`src/rtl/mips_pipe_ctrl_pkg.sv`:
```
// Shared types for the pipelined MIPS hazard/forwarding controller: forward-select
// codes, stage scoreboard records and the register-match helper.
package mips_pkg;

  localparam int REG_ADDR_W_DEF = 5;
  // Records are sized for the widest supported specifier; narrower ports zero-extend.
  localparam int REG_ADDR_W_MAX = 8;

  localparam logic [1:0] FWD_REG = 2'b00;
  localparam logic [1:0] FWD_WB  = 2'b01;
  localparam logic [1:0] FWD_MEM = 2'b10;

  typedef logic [REG_ADDR_W_MAX-1:0] reg_addr_t;

  typedef struct packed {
    logic      valid;
    logic      regwrite;
    logic      memread;
    reg_addr_t dest;
  } stage_rec_t;

  typedef struct packed {
    stage_rec_t rec;
    reg_addr_t  rs;
    reg_addr_t  rt;
    logic       uses_rs;
    logic       uses_rt;
  } ex_rec_t;

  // Register 0 is hard-wired zero, so it never produces a hazard.
  function automatic logic rec_match(input stage_rec_t s, input reg_addr_t r);
    return s.valid && s.regwrite && (s.dest == r) && (r != '0);
  endfunction

endpackage

```
`src/rtl/mips_pipe_ctrl_if.sv`:
```
// ID-stage hazard inputs and pipeline control outputs of mips_pipe_ctrl.
// master = pipeline datapath side, slave = the controller.
interface mips_pipe_ctrl_if #(
  parameter int REG_ADDR_W = mips_pkg::REG_ADDR_W_DEF
);
  logic                  id_valid;
  logic [REG_ADDR_W-1:0] id_rs;
  logic [REG_ADDR_W-1:0] id_rt;
  logic                  id_uses_rs;
  logic                  id_uses_rt;
  logic [REG_ADDR_W-1:0] id_dest;
  logic                  id_regwrite;
  logic                  id_memread;
  logic                  ex_branch_taken;

  logic                  pc_write;
  logic                  ifid_write;
  logic                  ifid_flush;
  logic                  idex_bubble;
  logic [1:0]            fwd_a;
  logic [1:0]            fwd_b;
  logic                  id_byp_a;
  logic                  id_byp_b;
  logic                  stall;

  modport master (
    output id_valid, id_rs, id_rt, id_uses_rs, id_uses_rt, id_dest,
           id_regwrite, id_memread, ex_branch_taken,
    input  pc_write, ifid_write, ifid_flush, idex_bubble, fwd_a, fwd_b,
           id_byp_a, id_byp_b, stall
  );

  modport slave (
    input  id_valid, id_rs, id_rt, id_uses_rs, id_uses_rt, id_dest,
           id_regwrite, id_memread, ex_branch_taken,
    output pc_write, ifid_write, ifid_flush, idex_bubble, fwd_a, fwd_b,
           id_byp_a, id_byp_b, stall
  );

endinterface

```
`src/rtl/mips_pipe_ctrl_match.sv`:
```
// EX operand forward-select encoder: EX/MEM beats MEM/WB, which beats the regfile.
module mips_hazard_match
  import mips_pkg::*;
#(
  parameter bit FWD_EN_WB = 1'b1
) (
  input  logic       ex_valid,
  input  logic       uses,
  input  reg_addr_t  src,
  input  stage_rec_t mem_rec,
  input  stage_rec_t wb_rec,
  output logic [1:0] sel
);

  always_comb begin
    sel = FWD_REG;
    if (ex_valid) begin
      if (uses && rec_match(mem_rec, src)) begin
        sel = FWD_MEM;
      end else if (FWD_EN_WB && rec_match(wb_rec, src)) begin
        sel = FWD_WB;
      end
    end
  end

endmodule

```
`src/rtl/mips_pipe_ctrl.sv`:
```
// Hazard/forwarding controller for the 5-stage MIPS pipeline.
// Optional build macro MIPS_PIPE_PERF_EN adds saturating stall/flush counters.
//
// state (scoreboard) | meaning
// ex_q               | instruction in EX: dest/ctrl plus its rs/rt reads
// mem_q              | instruction in MEM: dest/ctrl
// wb_q               | instruction in WB: dest/ctrl
module mips_pipe_ctrl
  import mips_pkg::*;
#(
  parameter int REG_ADDR_W = REG_ADDR_W_DEF,
  parameter bit FWD_EN_WB  = 1'b1,
  parameter int CNT_W      = 32
) (
  input  logic clk,
  input  logic reset,
  mips_pipe_ctrl_if.slave bus
`ifdef MIPS_PIPE_PERF_EN
  ,
  output logic [CNT_W-1:0] perf_stall_cnt,
  output logic [CNT_W-1:0] perf_flush_cnt
`endif
);

  if (REG_ADDR_W < 1 || REG_ADDR_W > REG_ADDR_W_MAX || CNT_W < 1) begin : g_param_check
    $error("mips_pipe_ctrl: unsupported REG_ADDR_W or CNT_W");
  end

  ex_rec_t    ex_q;
  ex_rec_t    id_rec;
  stage_rec_t mem_q;
  stage_rec_t wb_q;

  reg_addr_t  id_rs_x;
  reg_addr_t  id_rt_x;
  reg_addr_t  id_dest_x;

  logic       flush;
  logic       load_use;
  logic       mem_hazard;
  logic       stall_c;
  logic       bubble;

  assign id_rs_x   = reg_addr_t'(bus.id_rs);
  assign id_rt_x   = reg_addr_t'(bus.id_rt);
  assign id_dest_x = reg_addr_t'(bus.id_dest);

  // Outputs are forced to their idle values while reset is held.
  assign flush = !reset && bus.ex_branch_taken && ex_q.rec.valid;

  assign load_use = bus.id_valid && ex_q.rec.memread &&
                    ((bus.id_uses_rs && rec_match(ex_q.rec, id_rs_x)) ||
                     (bus.id_uses_rt && rec_match(ex_q.rec, id_rt_x)));

  // Without the WB path, a MEM producer cannot reach an ID consumer in time.
  assign mem_hazard = !FWD_EN_WB && bus.id_valid &&
                      ((bus.id_uses_rs && rec_match(mem_q, id_rs_x)) ||
                       (bus.id_uses_rt && rec_match(mem_q, id_rt_x)));

  assign stall_c = !reset && !flush && (load_use || mem_hazard);
  assign bubble  = stall_c || flush;

  assign bus.stall       = stall_c;
  assign bus.pc_write    = !stall_c;
  assign bus.ifid_write  = !stall_c;
  assign bus.ifid_flush  = flush;
  assign bus.idex_bubble = bubble;

  assign bus.id_byp_a = FWD_EN_WB && !reset && bus.id_uses_rs && rec_match(wb_q, id_rs_x);
  assign bus.id_byp_b = FWD_EN_WB && !reset && bus.id_uses_rt && rec_match(wb_q, id_rt_x);

  mips_hazard_match #(.FWD_EN_WB(FWD_EN_WB)) u_match_a (
    .ex_valid (ex_q.rec.valid && !reset),
    .uses     (ex_q.uses_rs),
    .src      (ex_q.rs),
    .mem_rec  (mem_q),
    .wb_rec   (wb_q),
    .sel      (bus.fwd_a)
  );

  mips_hazard_match #(.FWD_EN_WB(FWD_EN_WB)) u_match_b (
    .ex_valid (ex_q.rec.valid && !reset),
    .uses     (ex_q.uses_rt),
    .src      (ex_q.rt),
    .mem_rec  (mem_q),
    .wb_rec   (wb_q),
    .sel      (bus.fwd_b)
  );

  always_comb begin
    id_rec              = '0;
    id_rec.rec.valid    = bus.id_valid && !bubble;
    id_rec.rec.regwrite = bus.id_regwrite;
    id_rec.rec.memread  = bus.id_memread;
    id_rec.rec.dest     = id_dest_x;
    id_rec.rs           = id_rs_x;
    id_rec.rt           = id_rt_x;
    id_rec.uses_rs      = bus.id_uses_rs;
    id_rec.uses_rt      = bus.id_uses_rt;
  end

  always_ff @(posedge clk) begin
    if (reset) begin
      ex_q  <= '0;
      mem_q <= '0;
      wb_q  <= '0;
    end else begin
      ex_q  <= id_rec;
      mem_q <= ex_q.rec;
      wb_q  <= mem_q;
    end
  end

`ifdef MIPS_PIPE_PERF_EN
  // stall_c is already low on flush cycles, so a flush counts only once.
  always_ff @(posedge clk) begin
    if (reset) begin
      perf_stall_cnt <= '0;
      perf_flush_cnt <= '0;
    end else begin
      if (stall_c && (perf_stall_cnt != '1)) begin
        perf_stall_cnt <= perf_stall_cnt + CNT_W'(1);
      end
      if (flush && (perf_flush_cnt != '1)) begin
        perf_flush_cnt <= perf_flush_cnt + CNT_W'(1);
      end
    end
  end
`endif

endmodule

```
`src/flat_wrapper.sv`:
```
// flat-port wrapper written by rule: the top's interface ports become plain ports
module mips_pipe_ctrl_flat import mips_pkg::*;
#(
  parameter int REG_ADDR_W = REG_ADDR_W_DEF,
  parameter bit FWD_EN_WB  = 1'b1,
  parameter int CNT_W      = 32
)
  (clk, reset, bus_id_valid, bus_id_rs, bus_id_rt, bus_id_uses_rs, bus_id_uses_rt, bus_id_dest, bus_id_regwrite, bus_id_memread, bus_ex_branch_taken, bus_pc_write, bus_ifid_write, bus_ifid_flush, bus_idex_bubble, bus_fwd_a, bus_fwd_b, bus_id_byp_a, bus_id_byp_b, bus_stall);
  mips_pipe_ctrl_if #(.REG_ADDR_W(REG_ADDR_W)) bus_i ();
  input  logic clk;
  input  logic reset;
  input wire logic [$bits(bus_i.id_valid)-1:0] bus_id_valid;
  input wire logic [$bits(bus_i.id_rs)-1:0] bus_id_rs;
  input wire logic [$bits(bus_i.id_rt)-1:0] bus_id_rt;
  input wire logic [$bits(bus_i.id_uses_rs)-1:0] bus_id_uses_rs;
  input wire logic [$bits(bus_i.id_uses_rt)-1:0] bus_id_uses_rt;
  input wire logic [$bits(bus_i.id_dest)-1:0] bus_id_dest;
  input wire logic [$bits(bus_i.id_regwrite)-1:0] bus_id_regwrite;
  input wire logic [$bits(bus_i.id_memread)-1:0] bus_id_memread;
  input wire logic [$bits(bus_i.ex_branch_taken)-1:0] bus_ex_branch_taken;
  output wire logic [$bits(bus_i.pc_write)-1:0] bus_pc_write;
  output wire logic [$bits(bus_i.ifid_write)-1:0] bus_ifid_write;
  output wire logic [$bits(bus_i.ifid_flush)-1:0] bus_ifid_flush;
  output wire logic [$bits(bus_i.idex_bubble)-1:0] bus_idex_bubble;
  output wire logic [$bits(bus_i.fwd_a)-1:0] bus_fwd_a;
  output wire logic [$bits(bus_i.fwd_b)-1:0] bus_fwd_b;
  output wire logic [$bits(bus_i.id_byp_a)-1:0] bus_id_byp_a;
  output wire logic [$bits(bus_i.id_byp_b)-1:0] bus_id_byp_b;
  output wire logic [$bits(bus_i.stall)-1:0] bus_stall;
  assign bus_i.id_valid = bus_id_valid;
  assign bus_i.id_rs = bus_id_rs;
  assign bus_i.id_rt = bus_id_rt;
  assign bus_i.id_uses_rs = bus_id_uses_rs;
  assign bus_i.id_uses_rt = bus_id_uses_rt;
  assign bus_i.id_dest = bus_id_dest;
  assign bus_i.id_regwrite = bus_id_regwrite;
  assign bus_i.id_memread = bus_id_memread;
  assign bus_i.ex_branch_taken = bus_ex_branch_taken;
  assign bus_pc_write = bus_i.pc_write;
  assign bus_ifid_write = bus_i.ifid_write;
  assign bus_ifid_flush = bus_i.ifid_flush;
  assign bus_idex_bubble = bus_i.idex_bubble;
  assign bus_fwd_a = bus_i.fwd_a;
  assign bus_fwd_b = bus_i.fwd_b;
  assign bus_id_byp_a = bus_i.id_byp_a;
  assign bus_id_byp_b = bus_i.id_byp_b;
  assign bus_stall = bus_i.stall;
  mips_pipe_ctrl #(.REG_ADDR_W(REG_ADDR_W), .FWD_EN_WB(FWD_EN_WB), .CNT_W(CNT_W)) u_core (.clk(clk), .reset(reset), .bus(bus_i));
endmodule
```
`config.mk`:
```
export PLATFORM = asap7
export DESIGN_NAME = mips_pipe_ctrl_flat
export DESIGN_NICKNAME = d
export VERILOG_FILES = /design/src/rtl/mips_pipe_ctrl_pkg.sv /design/src/rtl/mips_pipe_ctrl_if.sv /design/src/rtl/mips_pipe_ctrl_match.sv /design/src/rtl/mips_pipe_ctrl.sv /design/src/flat_wrapper.sv
export SDC_FILE = /design/constraint.sdc
export NUM_CORES = 1
export LEC_CHECK = 0
export BUFFER_PORTS_ARGS = -buffer_cell BUFx2_ASAP7_75t_R
export CORE_MARGIN = 1
export CORE_UTILIZATION = 45
export CORNER = TC
export DETAILED_ROUTE_END_ITERATION = 8
export GPL_TIMING_DRIVEN = 1
export PLACE_DENSITY = 0.68
export REMOVE_ABC_BUFFERS = 1
export SLEW_MARGIN = 20
export SYNTH_ARGS = -nofsm -noshare
export SYNTH_HDL_FRONTEND = slang
export SYNTH_SLANG_ARGS = --single-unit
```
`constraint.sdc`:
```
# times in ps, capacitances in fF
create_clock -name clk -period 260 [get_ports clk]
set_clock_uncertainty 10 [all_clocks]
set_input_delay 13 -clock clk [delete_from_list [all_inputs] [get_ports clk]]
set_output_delay 13 -clock clk [all_outputs]
set_load 2 [all_outputs]
```
## Yosys cells after proc, flatten, opt, wreduce, memory -nomap -nowiden

Index checks and enable logic that the tools add are counted.

- Bits in registers: 49
- Output and inout bits: 11

- Equality and inequality tests: 8
- Multiplexer cells: 6
- Reductions and logical operators: 45

Operators with widths:

| kind | count |
|---|---|
| $logic_and 1x1->1 | 35 |
| $eq 8x5->1 | 4 |
| $eq 8x8->1 | 4 |
| $reduce_bool 8->1 | 4 |
| $mux 2 | 4 |
| $logic_not 1->1 | 4 |
| $logic_or 1x1->1 | 2 |
| $mux 1 | 2 |

## Depth between registers and ports, before layout

Gate-level depths: netlist of the first run.

- Word-level depth: 10
- Depth in mapped cells: 7
- Depth with buffers taken out: 4

## Modules after synthesis

From an unflattened synthesis of the first run, not the netlist that was laid out.

- Cells, all modules: 204
- Area, all modules: 28.183 µm²

Modules (own cells, without submodules):

| module | instances | cells each | area each (µm²) | seq. area each (µm²) |
|---|---|---|---|---|
| mips_pipe_ctrl | 1 | 148 | 20.368 | 10.498 |
| mips_hazard_match | 2 | 28 | 3.907 | 0.000 |

## Worst setup path before layout of the first run

No wires, ideal clock.

- Path type: register to output
- Start: reg u_core.ex_q[18] (netlist name)
- End: out bus_pc_write
- Data arrival time: 228.2 ps
- Required time: 237.0 ps
- Slack: 8.8 ps
- Cell stages (with the launch flop): 6
- Path buffers: 2
- Cell sequence: DFFHQNx1 -> XNOR2x2 -> OR5x1 -> OA33x2 -> BUFx6f -> BUFx2

- Longest elaborated chain between the ends: 8

Ends and longest elaborated chain:

| item | line | text |
|---|---|---|
| start: declaration | mips_pipe_ctrl.sv:29 | `ex_rec_t ex_q;` |
| start signal: assignment | mips_pipe_ctrl.sv:108 | `ex_q <= id_rec;` |
| $eq 8x5->1 | mips_pipe_ctrl_pkg.sv:32 | `return s.valid && s.regwrite && (s.dest == r) && (r != '0);` |
| $logic_and 1x1->1 (2 in a row) | mips_pipe_ctrl_pkg.sv:32 |  |
| $logic_and 1x1->1 (on tied branches) | mips_pipe_ctrl.sv:52, mips_pipe_ctrl.sv:53 |  |
| $logic_or 1x1->1 * | mips_pipe_ctrl.sv:52 | `((bus.id_uses_rs && rec_match(ex_q.rec, id_rs_x)) \|\|` |
| $logic_and 1x1->1 * | mips_pipe_ctrl.sv:51 | `assign load_use = bus.id_valid && ex_q.rec.memread &&` |
| $logic_and 1x1->1 * | mips_pipe_ctrl.sv:60 | `assign stall_c = !reset && !flush && (load_use \|\| mem_hazard);` |
| $logic_not 1->1 * | -- |  |
| end: declaration | flat_wrapper.sv:21 | `output wire logic [$bits(bus_i.pc_write)-1:0] bus_pc_write;` |

Mark *: on every way between the ends. The rest lies on a longest branch, timed or not.

## Final worst setup path of the first run

- Start: reg u_core.ex_q[18] (netlist name)
- End: out bus_idex_bubble

- Longest elaborated chain between the ends: 8

Ends and longest elaborated chain:

| item | line | text |
|---|---|---|
| $eq 8x5->1 | mips_pipe_ctrl_pkg.sv:32 |  |
| $logic_and 1x1->1 (2 in a row) | mips_pipe_ctrl_pkg.sv:32 |  |
| $logic_and 1x1->1 (on tied branches) | mips_pipe_ctrl.sv:52, mips_pipe_ctrl.sv:53 |  |
| $logic_or 1x1->1 * | mips_pipe_ctrl.sv:52 |  |
| $logic_and 1x1->1 * | mips_pipe_ctrl.sv:51 |  |
| $logic_and 1x1->1 * | mips_pipe_ctrl.sv:60 |  |
| $logic_or 1x1->1 * | mips_pipe_ctrl.sv:61 | `assign bubble = stall_c \|\| flush;` |
| end: declaration | flat_wrapper.sv:24 | `output wire logic [$bits(bus_i.idex_bubble)-1:0] bus_idex_bubble;` |

Marked as above.

==> impl_metrics.py, run 1 <==
metrics = {
    "sta": {
        "rsz0062_at_grt": "yes",
        "worstMarginPinSlew_ps": 88.7,
        "max_freq_ghz": 3.24,
        "post-route-period-util_pct": 119,
        "setup-violations-final": 10,
        "report.final.slew_viol_count": 0,
        "final_hold_viol_count": 0,
        "layout_min_cycle_time_ps": 308,
        "fin_ws_ps": -48.4,
        "relSlewSlack_pct": 72.3,
    },
    "final_layout": {
        "nNetsFinal": 273,
        "syn_to_final_growth_pct": 37.0,
        "post_route_cells_drive_above_1_share_pct": 67.3,
        "final_area_um2": 32.7,
        "num_antenna_cells": 0,
    },
    "clocking": {
        "htree_levels": 2,
        "cts_num_sinks": 34,
        "clk_path_buf_depth": 2,
        "cts_tree": "built",
        "clk_latency_ps": 52,
        "cts.clk_slew.worst_paths_ps": 31,
        "cts_buffers": 5,
        "cts-root-buf": "BUFx2",
    },
    "routing": {
        "drc": 0,
        "drt_iter0_markers": 51,
        "vias": 1639,
        "wl_um": 466,
        "m2Wirelength_um": 165,
        "wl_m4_um": 31,
        "m3WireLength_um": 247,
        "via_per_inst": 5.41,
        "wl_per_cell_um": 1.54,
        "ant_nets": 0,
        "firstDrtPassIters": 3,
    },
    "min_path": {
        "hp-class": "primary input to register",
    },
    "yosys": {
        "synth.most_common_cell": "DFFHQNx1",
        "ys_seq_area_share_pct": 41.5,
        "yosys-top-cells-area": "DFFHQNx1, XNOR2x2, XOR2x2",
        "netlist.area_leader.share_pct": 41.5,
        "synth_cells": 155,
        "synth_top_flop_cell": "DFFHQNx1",
        "synth.top_cells.by_count": "DFFHQNx1, AND2x2, XNOR2x2, XOR2x2, NOR2x1",
        "async_flop_share_pct": 0,
        "synth.avg_cell_area_um2": 0.154,
        "netlist_area_um2": 23.9,
        "synth_top_cell_by_area": "DFFHQNx1",
        "yosysWarnings": 1,
        "ys_seq_elements": 34,
        "synthDistinctLibCells": 19,
    },
    "setup_path": {
        "end_kind": "primary output",
        "cp_max_fo": 5,
        "required_ps": 237,
        "path_class": "register to primary output",
        "critical_path_arrival_ps": 285,
        "startpoint_type": "register",
    },
    "global_route": {
        "use_m3_pct": 15.5,
        "overflow": 0,
        "gr-max-usage-layer": "M3",
        "grt_pass1_wl_um": 762,
        "grt_pass1_vias": 1733,
        "use_m4_pct": 3.07,
        "use_m2_pct": 12.6,
        "grt_usage_pct": 7.06,
        "grt_start_max_net_pins": 16,
    },
    "placement": {
        "gp_congestion": 0.521,
        "dpl_cell_area_um2": 27.3,
        "hpwl_um": 351,
        "portBuffers": 33,
    },
    "power": {
        "p_leak_nw": 27.7,
        "peakVddDrop_mv": 2.32,
        "totalPowerFinal_uw": 329,
        "power.density_mw_per_mm2": 10000,
    },
    "flow_run": {
        "max-cap-violations": 0,
    },
    "floorplan": {
        "std_cell_rows": 26,
        "core_area_um2": 50.8,
        "die-width_um": 9.29,
        "start_util_pct": 47.0,
        "dieArea_um2": 86.2,
        "die_h_um": 9.29,
        "top_level_ports": 34,
    },
    "outcome": {
        "violations": "setup timing",
        "status": "finished with violations",
    },
}
[worst paths after layout]
| kind | cells after the start | startpoint | slack, ps | end |
|---|---|---|---|---|
| max | 5 | u_core.ex_q[18] | -48 | bus_idex_bubble |
| max reg2reg | 5 | u_core.ex_q[20] | 8 | u_core.ex_q[28] |
| min reg2reg | 1 | u_core.mem_q[10] | 47 | u_core.wb_q[10] |
| min | 4 | bus_id_uses_rs | 5 | u_core.ex_q[1] |
[critical path, cell delays in order, from the launching register on]
cell      delay [ps]
DFFHQNx1          67
XNOR2x2           40
OR5x1             41
OA33x2            50
NAND2x1           15
BUFx3             20
[metrics by stage]
stage          hold WS [ps]  TNS [ps]  setup slack, ps  utilization (%)  cells
6_report               5.48      -332            -48.4             64.4    303
4_1_cts                4.60      -342            -52.4             63.7    299
2_1_floorplan         -1.50         0             14.1                -    148
3_3_place_gp           25.7         0             6.57             53.7    235
3_5_place_dp           25.7         0             2.32             53.7    235
5_1_grt                2.77      -401            -55.4             64.4    303
[cell usage in the layout (no fill, tap or decap), types with 5 or more instances in the layout]
cell and count:
DFFHQNx1 33, BUFx2 81, AND5x1 5, XOR2x2 20
XNOR2x2 20, OR4x1 6, AND2x2 20, NOR2x1 15
INVx1 6, BUFx3 19, AND4x1 5
[what timing repair did]
item,CTS,global route
hold endpoints to repair,34,0
endpoints found under the setup margin,10,10
hold buffers,50,0
setup buffers,6,4
resized for setup,10,0
cloned,0,0
pin swaps,23,5
[state kept, by name, summed over array words and instances, names as in the netlist]
signal and flops:
u_core.ex_q 20, u_core.mem_q 7, u_core.wb_q 7
[metal layers]
| layer | vias to the layer above | part of all wire (%) |
|---|---|---|
| M7 | - | 0 |
| M6 | 0 | 0 |
| M5 | 0 | 4.5 |
| M4 | 19 | 6.7 |
| M3 | 61 | 53 |
| M2 | 860 | 35 |
| M1 | 699 | - |
[cells by family (layout without fill, tap and decap cells)]
group                  count (synthesis)  in the layout  share of synthesized area (%)
AO/OA/AOI/OAI                          1              1                          0.610
AND/OR/NAND/NOR                       66             66                           26.7
XOR/XNOR                              40             40                           26.8
buffers and inverters                 14            110                           4.39
flip-flops                            34             34                           41.5
[report_power, final]
part | internal (mW) | leakage, nW | switching, mW
clock network | 0.0463 | 0.853 | 0.0513
logic | 0.0439 | 19.2 | 0.0210
registers | 0.159 | 7.73 | 0.00735
total | 0.249 | 27.7 | 0.0796
[cell type report]
| cell class | instances | area, um2 |
|---|---|---|
| Sequential cell | 34 | 9.93 |
| Fill cell | 223 | 18.1 |
| Multi-Input combinational cell | 107 | 12.9 |
| Inverter | 7 | 0.321 |
| Clock buffer | 8 | 0.758 |
| Tap cell | 52 | 1.52 |
| Timing Repair Buffer | 95 | 7.28 |
Power figures use the tool's default switching activity.
==> inputs of run 2 (changes only) <==
Settings changed: CAP_MARGIN from default to 5, PLACE_DENSITY 0.68 to default, PLACE_DENSITY_LB_ADDON from default to 0.25.
==> impl_metrics.py, run 2 (synthesized netlist as in run 1, its figures left out) <==
metrics = {
    "sta": {
        "fin_ws_ps": -47.4,
        "final_hold_viol_count": 0,
        "max_freq_ghz": 3.25,
        "post-route-period-util_pct": 118,
        "report.final.slew_viol_count": 0,
        "relSlewSlack_pct": 77.4,
        "layout_min_cycle_time_ps": 307,
        "setup-violations-final": 10,
        "worstMarginPinSlew_ps": 72.4,
        "rsz0062_at_grt": "yes",
    },
    "routing": {
        "vias": 1624,
        "wl_per_cell_um": 1.56,
        "drt_iter0_markers": 46,
        "wl_um": 473,
        "ant_nets": 0,
        "via_per_inst": 5.36,
        "firstDrtPassIters": 3,
        "drc": 0,
    },
    "floorplan": {
        "start_util_pct": 47.0,
        "die-width_um": 9.29,
        "top_level_ports": 34,
        "dieArea_um2": 86.2,
        "core_area_um2": 50.8,
        "die_h_um": 9.29,
        "std_cell_rows": 26,
    },
    "global_route": {
        "use_m4_pct": 2.60,
        "use_m3_pct": 16.0,
        "grt_pass1_vias": 1675,
        "use_m2_pct": 12.9,
        "grt_start_max_net_pins": 16,
        "gr-max-usage-layer": "M3",
        "grt_pass1_wl_um": 760,
        "grt_usage_pct": 7.07,
        "overflow": 0,
    },
    "setup_path": {
        "startpoint_type": "register",
        "required_ps": 237,
        "cp_max_fo": 5,
        "end_kind": "primary output",
        "path_class": "register to primary output",
        "r2r_cells": 5,
        "critical_path_arrival_ps": 284,
    },
    "placement": {
        "dpl_cell_area_um2": 27.4,
        "dp.cells": 237,
        "hpwl_um": 344,
        "portBuffers": 33,
        "gp_congestion": 0.519,
    },
    "final_layout": {
        "post_route_cells_drive_above_1_share_pct": 67.3,
        "seq_area_um2": 9.93,
        "final_common_cell": "BUFx2",
        "largestRegisters": "u_core.ex_q x20, u_core.mem_q x7, u_core.wb_q x7",
        "nNetsFinal": 273,
        "regMostFlops": "u_core.ex_q",
        "fin_cells": 303,
        "largest_register_ff_count": 20,
        "final_area_um2": 32.7,
        "final_cell_mix": "BUFx2, DFFHQNx1",
        "num_antenna_cells": 0,
        "syn_to_final_growth_pct": 36.7,
        "n_fill_cell": 237,
        "multiInputGateArea_um2": 12.9,
    },
    "outcome": {
        "violations": "setup timing",
        "status": "finished with violations",
    },
    "clocking": {
        "cts-root-buf": "BUFx2",
        "cts.clk_slew.worst_paths_ps": 31,
        "cts_tree": "built",
        "cts_num_sinks": 34,
        "clk_path_buf_depth": 2,
        "htree_levels": 2,
        "cts_buffers": 5,
        "clk_latency_ps": 51,
    },
    "power": {
        "peakVddDrop_mv": 2.53,
        "p_leak_nw": 27.5,
        "switchingPower_uw": 78.7,
        "p_int_uw": 249,
        "sw_frac_of_total_pct": 24.0,
        "power_frac_seq_pct": 50.6,
        "combPwrFrac_pct": 19.9,
        "power.density_mw_per_mm2": 10000,
        "clkPwrFrac_pct": 29.4,
    },
    "min_path": {
        "hold_path_depth": 4,
        "hp-class": "primary input to register",
    },
    "flow_run": {
        "max-cap-violations": 0,
    },
}
[run 2: cell types whose count changed in the layout (fill, tap and decap cells not counted)]
cell	previous run	this run
BUFx3	19	20
BUFx6f	1	0
[run 2: final cells by class]
cell class	count	area share, %
multi-input combinational	107	39.6
tap	52	4.64
clock buffer	8	2.32
inverter	7	0.982
timing repair buffer	95	22.1
sequential	34	30.4
[run 2: power groups by stage]
stage	Clock (mW)	Sequential, mW	Combinational, mW
finish	0.0964	0.166	0.0654
global route	0.102	0.166	0.0675
CTS	0.0980	0.166	0.0638
detailed placement	0	0.173	0.0496
global placement	0	0.173	0.0490
floorplan	0	0.172	0.0352
[run 2: through the flow]
stage	utilization, %	hold WS, ps	setup WS [ps]	setup TNS [ps]	power (mW)
finish	64.3	5.11	-47.4	-303	0.328
global route	64.3	2.56	-57.8	-396	0.336
detailed placement	54.0	25.9	5.20	0	0.222
CTS	63.8	2.84	-52.0	-338	0.328
global placement	54.0	25.6	8.62	0	0.222
floorplan	-	-1.50	14.1	0	0.207
[run 2: path summary, 6_finish.rpt]
| path | startpoint | end | slack, ps |
|---|---|---|---|
| setup / recovery | u_core.ex_q[21] | bus_idex_bubble | -47 |
| hold reg to reg | u_core.ex_q[27] | u_core.mem_q[9] | 44 |
| setup reg to reg | u_core.ex_q[21] | u_core.ex_q[28] | 8 |
| hold / removal | bus_id_uses_rt | u_core.ex_q[0] | 5 |
[run 2: per-layer routing]
metal	share of wire [%]	routed length (um)
M5	3.4	16
M2	35	167
M7	0	0
M4	6.8	32
M3	54	256
M6	0	0
[run 2: what timing repair did]
| item | CTS | global route |
|---|---|---|
| pin swaps | 23 | 10 |
| hold endpoints to repair | 34 | 0 |
| hold buffers | 50 | 0 |
| setup endpoints to repair | 10 | 10 |
| gates resized for setup | 8 | 1 |
| setup buffers | 5 | 3 |
[run 2: worst max-delay path, cell delays in order (launching register included)]
cell and delay [ps]:
DFFHQNx1 69, XNOR2x2 40, OR4x1 37, OA33x2 50, NAND2x1 16, BUFx3 20
==> inputs of run 3 (changes only) <==
Settings changed: CTS_CLUSTER_DIAMETER from default to 8, SKIP_CTS_REPAIR_TIMING from default to 1.
==> impl_metrics.py, run 3 (synthesized netlist as in run 1, its figures left out) <==
metrics = {
    "final_layout": {
        "multiInputGateArea_um2": 12.9,
        "largestRegisters": "u_core.ex_q x20, u_core.mem_q x7, u_core.wb_q x7",
        "num_antenna_cells": 0,
        "n_fill_cell": 238,
        "syn_to_final_growth_pct": 35.9,
        "regMostFlops": "u_core.ex_q",
        "final_cell_mix": "BUFx2, DFFHQNx1, XOR2x2, XNOR2x2, AND2x2",
        "post_route_cells_drive_above_1_share_pct": 67.3,
        "utilization_pct": 63.9,
        "largest_register_ff_count": 20,
        "seq_area_um2": 9.94,
        "nNetsFinal": 270,
        "final_common_cell": "BUFx2",
    },
    "routing": {
        "drt_iter0_markers": 40,
        "vias": 1626,
        "firstDrtPassIters": 4,
        "m3WireLength_um": 250,
        "ant_nets": 0,
        "via_per_inst": 5.42,
        "drc": 0,
        "wl_m4_um": 26,
        "m2Wirelength_um": 168,
        "wl_um": 461,
        "wl_per_cell_um": 1.54,
    },
    "sta": {
        "max_freq_ghz": 3.19,
        "setup-violations-final": 10,
        "tns_ps": -328,
        "post-route-period-util_pct": 121,
        "rsz0062_at_grt": "yes",
        "relSlewSlack_pct": 77.5,
        "worstMarginPinSlew_ps": 72.1,
        "report.final.slew_viol_count": 0,
        "fin_ws_ps": -53.4,
        "final_hold_viol_count": 0,
        "layout_min_cycle_time_ps": 313,
    },
    "floorplan": {
        "die-width_um": 9.29,
        "die_h_um": 9.29,
        "std_cell_rows": 26,
        "top_level_ports": 34,
        "start_util_pct": 47.0,
        "core_area_um2": 50.8,
        "dieArea_um2": 86.2,
    },
    "placement": {
        "place_ws_ps": 5.20,
        "hpwl_um": 344,
        "portBuffers": 33,
        "gp_congestion": 0.519,
    },
    "clocking": {
        "htree_levels": 2,
        "clk_latency_ps": 51,
        "cts_num_sinks": 34,
        "clk_path_buf_depth": 2,
        "cts_tree": "built",
        "cts-root-buf": "BUFx2",
        "cts_buffers": 5,
        "cts.clk_slew.worst_paths_ps": 31,
    },
    "setup_path": {
        "worstPathCellList": "XNOR2x2, OR5x1, OA33x2, NAND2x1, BUFx3",
        "cpMaxStageDelayCell": "DFFHQNx1",
        "path_class": "register to primary output",
        "end_kind": "primary output",
        "critical_path_arrival_ps": 290,
        "slowest_delay_ps": 68,
        "startpoint_type": "register",
        "cp_max_fo": 5,
        "required_ps": 237,
    },
    "outcome": {
        "violations": "setup timing",
        "status": "finished with violations",
    },
    "global_route": {
        "overflow": 0,
        "grt_pass1_vias": 1428,
        "grt_usage_pct": 6.19,
        "grt_start_max_net_pins": 16,
        "grt_pass1_wl_um": 657,
    },
    "power": {
        "power.density_mw_per_mm2": 10100,
        "p_leak_nw": 27.3,
        "peakVddDrop_mv": 2.55,
    },
    "flow_run": {
        "max-cap-violations": 0,
    },
    "min_path": {
        "hp-class": "primary input to register",
    },
}
run 3: cell types whose count changed in the layout (fill, tap and decap cells not counted):
| cell | delta |
|---|---|
| BUFx3 | -4 |
| BUFx6f | +1 |
| DFFHQNx1 | -1 |
| DFFHQNx2 | +1 |
run 3: per-stage QoR:
| step | cells | power (mW) | instance area [um2] | hold WS [ps] |
|---|---|---|---|---|
| 3_5_place_dp | 237 | 0.222 | 27.4 | 25.9 |
| 3_3_place_gp | 237 | 0.222 | 27.4 | 25.6 |
| 5_1_grt | 300 | 0.335 | 32.5 | 2.56 |
| 2_1_floorplan | 148 | 0.207 | 23.2 | -1.50 |
| 6_report | 300 | 0.327 | 32.5 | 4.60 |
| 4_1_cts | 245 | 0.314 | 28.2 | -35.5 |
run 3: layout make-up:
class / count / share of cell area [%]
Timing Repair Buffer: 92 / 21.6
Inverter: 7 / 0.987
Clock buffer: 8 / 2.33
Sequential cell: 34 / 30.6
Tap cell: 52 / 4.67
Multi-Input combinational cell: 107 / 39.8
run 3: final timing paths:
| check | cells past startpoint | slack [ps] | from | to |
|---|---|---|---|---|
| worst max-delay path | 5 | -53 | u_core.ex_q[18] | bus_idex_bubble |
| worst min-delay path | 4 | 5 | bus_id_uses_rs | u_core.ex_q[1] |
| worst max register to register | 5 | 7 | u_core.ex_q[19] | u_core.ex_q[28] |
| worst min register to register | 1 | 46 | u_core.ex_q[27] | u_core.mem_q[9] |
run 3: worst max-delay path: cells and delay by family, from the launching register on:
family / cells / cell delay, ps
DFF: 1 / 68
and+or+nand+nor: 2 / 59
buffers and inverters: 1 / 21
AOI/OAI and AO/OA: 1 / 51
xor gates and xnor gates: 1 / 40
run 3: where the power goes:
| group | leakage [nW] | internal, mW | total, mW | switching, mW |
|---|---|---|---|---|
| clock network | 0.853 | 0.0463 | 0.0969 | 0.0505 |
| logic | 18.6 | 0.0433 | 0.0642 | 0.0209 |
| registers | 7.78 | 0.159 | 0.166 | 0.00738 |
| total | 27.3 | 0.248 | 0.327 | 0.0788 |
run 3: metal layers:
metal | vias up | GRT usage (%) | share of wire, %
M1 | 693 | - | -
M2 | 837 | 11.1 | 36
M3 | 78 | 13.6 | 54
M4 | 18 | 2.93 | 5.6
M5 | 0 | 2.27 | 3.3
M6 | 0 | 0 | 0
M7 | - | 0 | 0
